### config.mk
export PLATFORM = asap7
export DESIGN_NAME = uart_rx
export DESIGN_NICKNAME = d
export VERILOG_FILES = /design/src/rtl/uart_rx.sv
export SDC_FILE = /design/constraint.sdc
export NUM_CORES = 1
export LEC_CHECK = 0
export BUFFER_PORTS_ARGS = -buffer_cell BUFx2_ASAP7_75t_R
export CAP_MARGIN = 20
export CELL_PAD_IN_SITES_DETAIL_PLACEMENT = 1
export CELL_PAD_IN_SITES_GLOBAL_PLACEMENT = 2
export CORE_MARGIN = 1
export CORE_UTILIZATION = 30
export CORNER = BC
export DETAILED_ROUTE_END_ITERATION = 7
export GPL_ROUTABILITY_DRIVEN = 1
export PLACE_DENSITY_LB_ADDON = 0.1
export SKIP_LAST_GASP = 1
export SLEW_MARGIN = 5
export SYNTH_ARGS = -nofsm -noshare
export SYNTH_HDL_FRONTEND = slang
export SYNTH_SLANG_ARGS = --single-unit
export TNS_END_PERCENT = 5
### constraint.sdc
# times in ps, capacitances in fF
create_clock -name clk -period 440 [get_ports clk]
set_input_delay 88 -clock clk [delete_from_list [all_inputs] [get_ports clk]]
set_output_delay 88 -clock clk [all_outputs]
set_load 5 [all_outputs]
### src/rtl/uart_rx.sv
// uart_rx: oversampling UART receiver, LSB-first, one start bit, one stop bit.
//   Line is synchronised through two flops, start bits are validated at mid-bit,
//   data bits are sampled at mid-bit, and each good byte is presented with a
//   single-cycle rx_valid strobe. A zero stop bit pulses frame_err and the
//   receiver then waits for the line to return high before re-arming.
// Optional feature: define UART_RX_PARITY_EN to add an even-parity bit between
//   the data bits and the stop bit, plus the parity_err output.
// Ports:
//   clk        - single rising-edge clock
//   reset_n    - asynchronous active-low reset
//   rx         - asynchronous serial input, idles high
//   rx_data    - last good byte, held until the next good frame
//   rx_valid   - one-cycle pulse when rx_data updates
//   frame_err  - one-cycle pulse when the stop bit is sampled low
//   parity_err - (UART_RX_PARITY_EN only) one-cycle pulse on parity mismatch
//   busy       - high in every state except IDLE
//   s1, s0     - state encoding for debug
module uart_rx #(
  parameter int unsigned DATA_BITS  = 8,
  parameter int unsigned OVERSAMPLE = 16,
  parameter int unsigned BAUD_DIV   = 4
) (
  input  logic                 clk,
  input  logic                 reset_n,
  input  logic                 rx,
  output logic [DATA_BITS-1:0] rx_data,
  output logic                 rx_valid,
  output logic                 frame_err,
`ifdef UART_RX_PARITY_EN
  output logic                 parity_err,
`endif
  output logic                 busy,
  output logic                 s1,
  output logic                 s0
);

  localparam int unsigned TW = (BAUD_DIV > 1) ? $clog2(BAUD_DIV) : 1;
  localparam int unsigned SW = $clog2(OVERSAMPLE);
  localparam int unsigned BW = $clog2(DATA_BITS);

`ifdef UART_RX_PARITY_EN
  // PARITY reads as 10 on {s1,s0}; the third bit only separates it from DATA.
  typedef enum logic [2:0] {
    ST_IDLE   = 3'b000,
    ST_START  = 3'b001,
    ST_DATA   = 3'b010,
    ST_STOP   = 3'b011,
    ST_PARITY = 3'b110
  } state_t;
`else
  typedef enum logic [1:0] {
    ST_IDLE  = 2'b00,
    ST_START = 2'b01,
    ST_DATA  = 2'b10,
    ST_STOP  = 2'b11
  } state_t;
`endif

  logic                 r_sync1, r_rx_s;
  state_t               r_state, w_state_nx;
  logic [TW-1:0]        r_tick_cnt, w_tick_nx;
  logic [SW-1:0]        r_samp_cnt, w_samp_nx;
  logic [BW-1:0]        r_bit_cnt, w_bit_nx;
  logic [DATA_BITS-1:0] r_shift, w_shift_nx;
  logic [DATA_BITS-1:0] r_data, w_data_nx;
  logic                 r_valid, w_valid_nx;
  logic                 r_ferr, w_ferr_nx;
  logic                 r_busy, w_busy_nx;
  logic                 r_wait_high, w_wait_nx;
  logic                 r_stop_done, w_stop_done_nx;
  logic                 r_stop_bit, w_stop_bit_nx;
`ifdef UART_RX_PARITY_EN
  logic                 r_par_bad, w_par_bad_nx;
  logic                 r_perr, w_perr_nx;
`endif

  logic w_tick, w_mid, w_end;

  // Two-flop synchroniser; resets to the idle-high line level.
  always_ff @(posedge clk or negedge reset_n) begin
    if (!reset_n) begin
      r_sync1 <= 1'b1;
      r_rx_s  <= 1'b1;
    end else begin
      r_sync1 <= rx;
      r_rx_s  <= r_sync1;
    end
  end

  assign w_tick = (r_tick_cnt == TW'(BAUD_DIV - 1));
  assign w_mid  = w_tick && (r_samp_cnt == SW'(OVERSAMPLE / 2 - 1));
  assign w_end  = w_tick && (r_samp_cnt == SW'(OVERSAMPLE - 1));

  // Next-state and registered-output logic.
  always_comb begin
    w_state_nx     = r_state;
    w_tick_nx      = w_tick ? '0 : r_tick_cnt + TW'(1);
    w_samp_nx      = r_samp_cnt;
    w_bit_nx       = r_bit_cnt;
    w_shift_nx     = r_shift;
    w_data_nx      = r_data;
    w_valid_nx     = 1'b0;
    w_ferr_nx      = 1'b0;
    w_wait_nx      = r_wait_high;
    w_stop_done_nx = r_stop_done;
    w_stop_bit_nx  = r_stop_bit;
`ifdef UART_RX_PARITY_EN
    w_par_bad_nx   = r_par_bad;
    w_perr_nx      = 1'b0;
`endif
    if (w_tick) begin
      w_samp_nx = (r_samp_cnt == SW'(OVERSAMPLE - 1)) ? '0 : r_samp_cnt + SW'(1);
    end

    case (r_state)
      ST_IDLE: begin
        w_tick_nx      = '0;
        w_samp_nx      = '0;
        w_bit_nx       = '0;
        w_stop_done_nx = 1'b0;
`ifdef UART_RX_PARITY_EN
        w_par_bad_nx   = 1'b0;
`endif
        // After a framing error the line must be seen high before re-arming.
        if (r_wait_high) begin
          if (r_rx_s) w_wait_nx = 1'b0;
        end else if (!r_rx_s) begin
          w_state_nx = ST_START;
        end
      end
      ST_START: begin
        if (w_mid) begin
          if (r_rx_s) begin
            w_state_nx = ST_IDLE;
          end else begin
            w_state_nx = ST_DATA;
            w_samp_nx  = '0;
          end
        end
      end
      ST_DATA: begin
        if (w_end) begin
          w_shift_nx = {r_rx_s, r_shift[DATA_BITS-1:1]};
          if (r_bit_cnt == BW'(DATA_BITS - 1)) begin
            w_bit_nx   = '0;
`ifdef UART_RX_PARITY_EN
            w_state_nx = ST_PARITY;
`else
            w_state_nx = ST_STOP;
`endif
          end else begin
            w_bit_nx = r_bit_cnt + BW'(1);
          end
        end
      end
`ifdef UART_RX_PARITY_EN
      ST_PARITY: begin
        if (w_end) begin
          w_par_bad_nx = r_rx_s ^ (^r_shift);
          w_state_nx   = ST_STOP;
        end
      end
`endif
      ST_STOP: begin
        // Sample at the bit boundary, then issue the strobe one cycle later.
        if (r_stop_done) begin
          w_stop_done_nx = 1'b0;
          w_state_nx     = ST_IDLE;
          if (r_stop_bit) begin
`ifdef UART_RX_PARITY_EN
            w_perr_nx = r_par_bad;
            if (!r_par_bad) begin
              w_valid_nx = 1'b1;
              w_data_nx  = r_shift;
            end
`else
            w_valid_nx = 1'b1;
            w_data_nx  = r_shift;
`endif
          end else begin
            w_ferr_nx = 1'b1;
            w_wait_nx = 1'b1;
`ifdef UART_RX_PARITY_EN
            w_perr_nx = r_par_bad;
`endif
          end
        end else if (w_end) begin
          w_stop_done_nx = 1'b1;
          w_stop_bit_nx  = r_rx_s;
        end
      end
      default: w_state_nx = ST_IDLE;
    endcase

    w_busy_nx = (w_state_nx != ST_IDLE);
  end

  // State and output registers.
  always_ff @(posedge clk or negedge reset_n) begin
    if (!reset_n) begin
      r_state     <= ST_IDLE;
      r_tick_cnt  <= '0;
      r_samp_cnt  <= '0;
      r_bit_cnt   <= '0;
      r_shift     <= '0;
      r_data      <= '0;
      r_valid     <= 1'b0;
      r_ferr      <= 1'b0;
      r_busy      <= 1'b0;
      r_wait_high <= 1'b0;
      r_stop_done <= 1'b0;
      r_stop_bit  <= 1'b0;
`ifdef UART_RX_PARITY_EN
      r_par_bad   <= 1'b0;
      r_perr      <= 1'b0;
`endif
    end else begin
      r_state     <= w_state_nx;
      r_tick_cnt  <= w_tick_nx;
      r_samp_cnt  <= w_samp_nx;
      r_bit_cnt   <= w_bit_nx;
      r_shift     <= w_shift_nx;
      r_data      <= w_data_nx;
      r_valid     <= w_valid_nx;
      r_ferr      <= w_ferr_nx;
      r_busy      <= w_busy_nx;
      r_wait_high <= w_wait_nx;
      r_stop_done <= w_stop_done_nx;
      r_stop_bit  <= w_stop_bit_nx;
`ifdef UART_RX_PARITY_EN
      r_par_bad   <= w_par_bad_nx;
      r_perr      <= w_perr_nx;
`endif
    end
  end

  assign rx_data   = r_data;
  assign rx_valid  = r_valid;
  assign frame_err = r_ferr;
`ifdef UART_RX_PARITY_EN
  assign parity_err = r_perr;
`endif
  assign busy      = r_busy;
  assign s1        = r_state[1];
  assign s0        = r_state[0];

endmodule

### asap7_excerpts/config.mk
# Excerpt of asap7/config.mk
# A value set with ?= is a default, which the design's own settings replace.
export DONT_USE_CELLS          = *x1p*_ASAP7* *xp*_ASAP7*
export DONT_USE_CELLS          += SDF* ICG*
export PLACE_DENSITY ?= 0.60
export MIN_ROUTING_LAYER       ?= M2
export MIN_CLK_ROUTING_LAYER   ?= M4
export MAX_ROUTING_LAYER       ?= M7
### asap7_excerpts/tech.lef
# Excerpt of asap7/lef/asap7_tech_1x_201209.lef
LAYER M1
  TYPE ROUTING ;
  DIRECTION VERTICAL ;
  PITCH 0.036 ;
  WIDTH 0.018 ;
END M1
LAYER M2
  TYPE ROUTING ;
  DIRECTION HORIZONTAL ;
  WIDTH 0.018 ;
  PITCH 0.045 0.036 ;
END M2
LAYER M3
  TYPE ROUTING ;
  DIRECTION VERTICAL ;
  PITCH 0.036 ;
  WIDTH 0.018 ;
END M3
LAYER M4
  TYPE ROUTING ;
  DIRECTION HORIZONTAL ;
  PITCH 0.048 ;
  WIDTH 0.024 ;
END M4
LAYER M5
  TYPE ROUTING ;
  DIRECTION VERTICAL ;
  PITCH 0.048 ;
  WIDTH 0.024 ;
END M5
LAYER M6
  TYPE ROUTING ;
  DIRECTION HORIZONTAL ;
  PITCH 0.064 ;
  WIDTH 0.032 ;
END M6
LAYER M7
  TYPE ROUTING ;
  DIRECTION VERTICAL ;
  PITCH 0.064 ;
  WIDTH 0.032 ;
  TYPE ROUTING ;
  DIRECTION VERTICAL ;
END M7
# Excerpt of asap7/lef/asap7sc7p5t_28_R_1x_220121a.lef
SITE asap7sc7p5t
  CLASS CORE ;
  SIZE 0.054 BY 0.270 ;
END asap7sc7p5t
### asap7_excerpts/setRC.tcl
# Excerpt of asap7/setRC.tcl
# kohm/um and fF/um, for estimates until the routed wires are extracted.
set_layer_rc -layer M2 -resistance 4.62311E-02 -capacitance 1.84542E-01
set_layer_rc -layer M3 -resistance 3.63251E-02 -capacitance 1.53955E-01
set_layer_rc -layer M4 -resistance 2.03083E-02 -capacitance 1.89434E-01
set_layer_rc -layer M5 -resistance 1.93005E-02 -capacitance 1.71593E-01
set_layer_rc -layer M6 -resistance 1.18619E-02 -capacitance 1.76146E-01
set_layer_rc -layer M7 -resistance 1.25311E-02 -capacitance 1.47030E-01
set_wire_rc -signal -resistance 3.23151E-02 -capacitance 1.73323E-01
set_wire_rc -clock -resistance 5.13971E-02 -capacitance 1.44549E-01
### asap7_excerpts/cells.lib
/* An excerpt, not the whole library; the values are those that the flow read. It holds, for a
   selection of cell families, the type with the most total area after synthesis. Some cells of the
   worst setup path after synthesis are included. Delay tables are given for some arcs of that path,
   cut to the rows and columns near its slews and loads. All files have the units and conditions of
   the first. Everything else is left out. */
/* asap7/lib/NLDM/asap7sc7p5t_AO_RVT_FF_nldm_211120.lib.gz */
library (asap7sc7p5t_AO_RVT_FF_nldm_211120) {
  delay_model : table_lookup;
  capacitive_load_unit (1,ff);
  leakage_power_unit : "1pW";
  time_unit : "1ps";
  voltage_unit : "1V";
  nom_temperature : 0;
  nom_voltage : 0.77;
  operating_conditions (PVT_0P77V_0C) {
    process : 1;
    temperature : 0;
    voltage : 0.77;
  }
  cell (AOI21x1_ASAP7_75t_R) {
    area : 0.11664;
    leakage_power () {
      value : 80.7926;
    }
    pin (Y) {
      direction : output;
      function : "(!A1 * !B) + (!A2 * !B)";
    }
    pin (A1) {
      direction : input;
      capacitance : 1.23979;
    }
    pin (A2) {
      direction : input;
      capacitance : 1.08977;
    }
    pin (B) {
      direction : input;
      capacitance : 1.24162;
    }
  }
}
/* asap7/lib/NLDM/asap7sc7p5t_INVBUF_RVT_FF_nldm_220122.lib.gz */
library (asap7sc7p5t_INVBUF_RVT_FF_nldm_211120) {
  lu_table_template (delay_template_7x7_x1) {
    variable_1 : input_net_transition;
    variable_2 : total_output_net_capacitance;
  }
  cell (BUFx2_ASAP7_75t_R) {
    area : 0.0729;
    pin (Y) {
      direction : output;
      function : "A";
      timing () {
        related_pin : "A";
        timing_sense : positive_unate;
        timing_type : combinational;
        cell_fall (delay_template_7x7_x1) {
          index_1 ("20, 40");
          index_2 ("5.76, 11.52");
          values ( \
            "24.1683, 31.066", \
            "29.1814, 36.1697" \
          );
        }
      }
    }
    pin (A) {
      direction : input;
      capacitance : 0.577042;
    }
  }
  cell (INVx1_ASAP7_75t_R) {
    area : 0.04374;
    pin (Y) {
      direction : output;
      function : "!A";
      timing () {
        related_pin : "A";
        timing_sense : negative_unate;
        timing_type : combinational;
        cell_rise (delay_template_7x7_x1) {
          index_1 ("20, 40, 80");
          index_2 ("2.88, 5.76, 11.52");
          values ( \
            "16.0743, 23.6779, 38.7117", \
            "21.4407, 30.6086, 45.8807", \
            "28.861, 41.2033, 59.6935" \
          );
        }
      }
    }
    pin (A) {
      direction : input;
      capacitance : 0.683716;
    }
  }
}
/* asap7/lib/NLDM/asap7sc7p5t_OA_RVT_FF_nldm_211120.lib.gz */
library (asap7sc7p5t_OA_RVT_FF_nldm_211120) {
  cell (OA21x2_ASAP7_75t_R) {
    area : 0.10206;
    leakage_power () {
      value : 118.393;
    }
    pin (Y) {
      direction : output;
      function : "(A1 * B) + (A2 * B)";
    }
    pin (A1) {
      direction : input;
      capacitance : 0.618357;
    }
    pin (A2) {
      direction : input;
      capacitance : 0.64849;
    }
    pin (B) {
      direction : input;
      capacitance : 0.636321;
    }
  }
}
/* asap7/lib/NLDM/asap7sc7p5t_SIMPLE_RVT_FF_nldm_211120.lib.gz */
library (asap7sc7p5t_SIMPLE_RVT_FF_nldm_250407) {
  cell (AND2x2_ASAP7_75t_R) {
    area : 0.08748;
    cell_leakage_power : 91.3895;
    leakage_power () {
      value : 91.3895;
    }
    pin (Y) {
      direction : output;
      function : "(A * B)";
    }
    pin (A) {
      direction : input;
      capacitance : 0.565527;
    }
    pin (B) {
      direction : input;
      capacitance : 0.577011;
    }
  }
  cell (NAND2x1_ASAP7_75t_R) {
    area : 0.08748;
    cell_leakage_power : 73.0228;
    leakage_power () {
      value : 73.0228;
    }
    pin (Y) {
      direction : output;
      function : "(!A) + (!B)";
    }
    pin (A) {
      direction : input;
      capacitance : 1.07898;
    }
    pin (B) {
      direction : input;
      capacitance : 1.08055;
    }
  }
}
/* asap7/lib/NLDM/asap7sc7p5t_SEQ_RVT_FF_nldm_220123.lib */
library (asap7sc7p5t_SEQ_RVT_FF_nldm_220123) {
  lu_table_template (delay_template_7x7) {
    variable_1 : input_net_transition;
    variable_2 : total_output_net_capacitance;
  }
  cell (DFFASRHQNx1_ASAP7_75t_R) {
    area : 0.37908;
    leakage_power () {
      value : 190.671;
    }
    pin (QN) {
      direction : output;
      function : "IQN";
      timing () {
        related_pin : "CLK";
        timing_sense : non_unate;
        timing_type : rising_edge;
        cell_fall (delay_template_7x7) {
          index_1 ("5, 10");
          index_2 ("2.88, 5.76, 11.52");
          values ( \
            "46.7566, 56.3899, 71.9257", \
            "48.2945, 57.9249, 73.4601" \
          );
        }
      }
    }
    pin (CLK) {
      direction : input;
      capacitance : 0.503152;
    }
    pin (D) {
      direction : input;
      capacitance : 0.623429;
    }
    pin (RESETN) {
      direction : input;
      capacitance : 0.802909;
    }
    pin (SETN) {
      direction : input;
      capacitance : 1.16446;
    }
    ff (IQN,IQNN) {
      clear : "!SETN";
      clocked_on : "CLK";
      next_state : "!D";
      preset : "!RESETN";
    }
  }
}
Word level (Yosys, flattened, before mapping)
Index checks and enable logic that the tools add are counted.
{"block": "word_totals", "regBits": 35, "input_bits": 3, "output_inout_bits": 13, "word_cells": 71}
{"block": "classes", "n_addsub": 3, "eq_ne": 10, "n_mux": 32, "n_bitwise": 1, "n_reduce_logical": 11}
{"operator": "2-bit 2-to-1 mux", "count": 9}
{"operator": "4-bit 2-to-1 mux", "count": 4}
{"operator": "1-bit 2-to-1 mux", "count": 12}
{"operator": "3-bit AND reduction", "count": 3}
{"operator": "2-bit case mux with 4 select lines", "count": 1}
{"operator": "4-bit case mux with 2 select lines", "count": 1}
{"operator": "2-bit == test (second input constant)", "count": 3}
{"operator": "3-bit 2-to-1 mux", "count": 2}
{"operator": "2-bit != test (second input constant)", "count": 3}
{"operator": "3-bit case mux with 2 select lines", "count": 1}
{"operator": "2-bit nonzero test", "count": 3}
{"operator": "4-bit by 1-bit adder with 4-bit output (second input constant)", "count": 1}
{"operator": "4-bit by 3-bit == test with 1-bit output (second input constant)", "count": 1}
{"operator": "4-bit == test (second input constant)", "count": 1}
{"operator": "1-bit case mux with 2 select lines", "count": 2}
{"operator": "2-bit AND reduction", "count": 2}
{"operator": "3-bit by 1-bit adder with 3-bit output (second input constant)", "count": 1}
{"operator": "3-bit == test (second input constant)", "count": 1}
{"operator": "2-bit by 1-bit adder with 2-bit output (second input constant)", "count": 1}
{"operator": "2-bit by 1-bit == test with 1-bit output (second input constant)", "count": 1}
{"operator": "1-bit logical AND", "count": 2}
{"operator": "2-bit logical NOT", "count": 1}
{"operator": "1-bit inverter", "count": 1}

Logic depth before layout (Yosys ltp)
{"block": "logic_depth", "word_depth": 6, "depth_mapped": 6, "mapped_depth_nobuf": 4}

Worst setup path after synthesis
OpenSTA, ideal clock, no wires.
{"block": "synth_path", "path_kind": "reg2out", "start": "register r_state[1]", "end": "output port s1", "arrival_time_ps": 106.3, "required_time_ps": 352.0, "setup_slack_ps": 245.7, "stages_incl_launch_ff": 3, "path_buffers": 1, "path_cell_list": "DFFASRHQNx1 > BUFx2 > INVx1"}
{"element": "from (decl)", "line": "60", "text": "state_t r_state, w_state_nx;"}
{"element": "from (signal assigned)", "line": "218", "text": "r_state <= w_state_nx;"}
{"element": "to (decl)", "line": "33", "text": "output logic s1,"}
No word-level cell between the ends.

Worst setup path in the final report
{"block": "layout_path", "start": "register r_state[1]", "end": "output port s1"}
No word-level cell between the ends.

The excerpt's cells in the synthesized netlist
{"lib_cell": "DFFASRHQNx1", "count": 35, "total_area_um2": 13.268}
{"lib_cell": "NAND2x1", "count": 16, "total_area_um2": 1.400}
{"lib_cell": "AND2x2", "count": 12, "total_area_um2": 1.050}
{"lib_cell": "AOI21x1", "count": 9, "total_area_um2": 1.050}
{"lib_cell": "OA21x2", "count": 10, "total_area_um2": 1.021}
{"lib_cell": "INVx1", "count": 22, "total_area_um2": 0.962}
{"lib_cell": "BUFx2", "count": 1, "total_area_um2": 0.073}
{"lib_cell": "other types (20)", "count": 43, "total_area_um2": 4.593}
{"lib_cell": "total", "count": 148, "total_area_um2": 23.415}

Slew, load and delay along the worst setup path after synthesis
OpenSTA, ideal clock, no wires.
{"block": "synth_launch", "path_kind": "reg2out", "launch_clock_arrival_ps": 0.0}
{"lib_cell": "DFFASRHQNx1", "arc": "CLK to QN", "edges": "rise to fall", "in_slew_ps": 0.0, "fanout": 3, "load_cap_fF": 3.01, "cell_delay_ps": 45.7}
{"lib_cell": "BUFx2", "arc": "A to Y", "edges": "fall to fall", "in_slew_ps": 27.5, "fanout": 10, "load_cap_fF": 7.77, "cell_delay_ps": 28.5}
{"lib_cell": "INVx1", "arc": "A to Y", "edges": "fall to rise", "in_slew_ps": 22.5, "fanout": 5, "load_cap_fF": 8.67, "cell_delay_ps": 32.1}
{"block": "synth_path_end", "arrival_time_ps": 106.3, "required_time_ps": 352.0, "setup_slack_ps": 245.7}

==> run summary <==
status = complete, no violations
area grow syn2layout = 19.4%
cell area after synthesis = 23.4 um2
CTS max path bufs = 2
Yosys cell types = 27
Detail Route Antenna Nets = 0
first-pass GRT wire length = 647 um
CP max FO = 12
post-DR vias/cell = 5.37
PwrDens = 8780 nW/um2
sequential cell area fraction in the yosys report = 0.567
Max Clock Skew = 3.63 ps
max incr delay on CP = 75 ps
antenna diode count = 0
total CTS buffers = 5
# DRC = 0
Worst Tran Pin Value = 117 ps
GRT Total Usage = 0.0428
core area = 76.0 um2
Die Ht = 10.8 um
slowest cell on the critical path = DFFASRHQNx1
Max Transition Viols Final = 0
H-Tree Depth = 2
unrepaired setup endpoints after global routing = no
Initial Utilization = 0.308
Hold Crit Class = reg2reg
total gr overflow = 0
achievable frequency = 3790 MHz
Post-synth top flop = DFFASRHQNx1
Final Instance Area = 27.9 um2
Yosys Warn Count = 1
total number of vias = 1408
crit-path cells = INVx1 > BUFx2
Fin Setup TNS = 0 ps
CP delay by family, top = flip-flops
minimum clock period = 264 ps
final core occ = 0.368
MaxCap Viol Count = 0
fin cells = 262
CP startpoint kind = flip-flop
Boundary Pins = 16
routed wire length = 389 um
CTS tree = done
# rows = 32
Final nets = 200
Placed Instances = 254
Die Width = 10.8 um
Post-DP Area = 27.2 um2
fin crit share = 0.600
post-CTS sizing = 0
largest net degree at the start of global routing = 36
die area = 117 um2
Worst-Skew Late Latency = 38 ps
Slew Limit Headroom = 0.635
clock root buffer = BUFx2
proportion of layout cells with a drive suffix above 1 = 0.283
# port buffers = 15
routability cong. = 0.498
Fin. Hold Viols = 0
synthesized area per cell = 0.158 um2
Synth Register Bits = 35
DRT Pass-1 Iters = 2
Synth async-reset ratio = 1.00
CP Buf/Inv Count = 2
First DRT Iteration DRCs = 15
setup violators final = 0
Mapped Cells = 148
hold_buf cts = 0
Setup crit end kind = output pin
CTS Sinks = 35
WL per Instance = 1.48 um
post-CTS setup buffer count = 0
Peak VDD IR = 1.67 mV
Leakage = 12.8 nW
Req. time, crit path = 352 ps
CP Class = reg2out
vias in the first global route = 1383
crit path DAT = 176 ps
Worst-path clk slew = 22 ps
DP Wirelength = 281 um
-- cells in the mapped netlist, types with 2 or more instances --
cell	number	share of area
AOI21x1	9	0.045
BUFx3	5	0.019
OR4x1	4	0.017
OR3x1	3	0.011
INVx1	22	0.041
OR4x2	2	0.010
AND2x2	12	0.045
OAI21x1	3	0.015
DFFASRHQNx1	35	0.57
NOR3x1	2	0.014
OR2x2	3	0.011
OA211x2	2	0.010
AND3x1	4	0.015
OR5x1	2	0.010
AO21x1	4	0.015
OA21x2	10	0.044
NAND2x1	16	0.060
-- stage by stage --
stage	hold slack (ps)	setup WS [ps]	total power, W
6_report	31.4	176	0.000245
4_1_cts	31.8	176	0.000248
2_1_floorplan	30.8	246	0.000166
3_3_place_gp	31.4	221	0.000171
5_1_grt	32.4	170	0.000254
3_5_place_dp	31.4	219	0.000173
-- layout by cell type, fill, tap and decap left out, drive strengths merged, types with 2 or more instances in the layout --
cell and instances:
OR4 6, AND2 12, OA211 2, OA21 10, AOI21 9, OR3 3, OR5 2, OAI21 3
BUF 23, INV 22, NOR3 2, OR2 3, DFFASRHQN 35, AO21 5, AND3 4, NAND2 16
TIEHI 35
-- layout make-up --
type | instances | area [um2]
fillers | 437 | 48.1
flip-flops and latches | 35 | 13.3
multi-input cells | 83 | 8.49
well taps | 64 | 1.87
tie cells | 35 | 1.53
repair buffers | 15 | 1.09
inverters | 22 | 0.962
clock buffers | 8 | 0.744
-- metal layers --
metal  wire length (um)  vias to the layer above  global-route usage
M7                    0                        -                   0
M6                    0                        0                   0
M5                   10                        0              0.0191
M4                   18                       12              0.0144
M3                  211                       46              0.0916
M2                  149                      807              0.0834
M1                    -                      543                   -
-- cell families after synthesis --
group | share of synthesized area
AO/OA/AOI/OAI | 0.148
XOR/XNOR | 0.0137
buffers and inverters | 0.0691
flip-flops | 0.567
other | 0.00187
AND/OR/NAND/NOR | 0.201
-- flip-flops by register name (all words and copies together) (netlist names) --
name and flops:
r_shift 8, r_bit_cnt 3, r_stop_bit 1, r_samp_cnt 4, r_stop_done 1, busy 1
r_tick_cnt 2, frame_err 1, r_state 2, rx_data 8, rx_valid 1, r_wait_high 1
r_sync1 1, r_rx_s 1
-- path summary, 6_finish.rpt --
path                          startpoint            to  slack, ps  cells after the start
hold / removal                   r_sync1        r_rx_s         31                      1
setup reg to reg           r_tick_cnt[0]  r_bit_cnt[1]        217                      4
hold reg to reg                  r_sync1        r_rx_s         31                      1
max in group asynchronous        reset_n        r_rx_s        321                      1
min in group asynchronous        reset_n    rx_data[5]         68                      1
setup / recovery              r_state[1]            s1        176                      2
-- where the power goes --
part	switching, W	internal, W	leakage [nW]
combinational	0.0000254	0.0000272	8.58
clock	0.0000391	0.0000363	0.533
sequential	0.0000212	0.0000960	3.70
No activity file was read; power rests on OpenSTA's default activity.
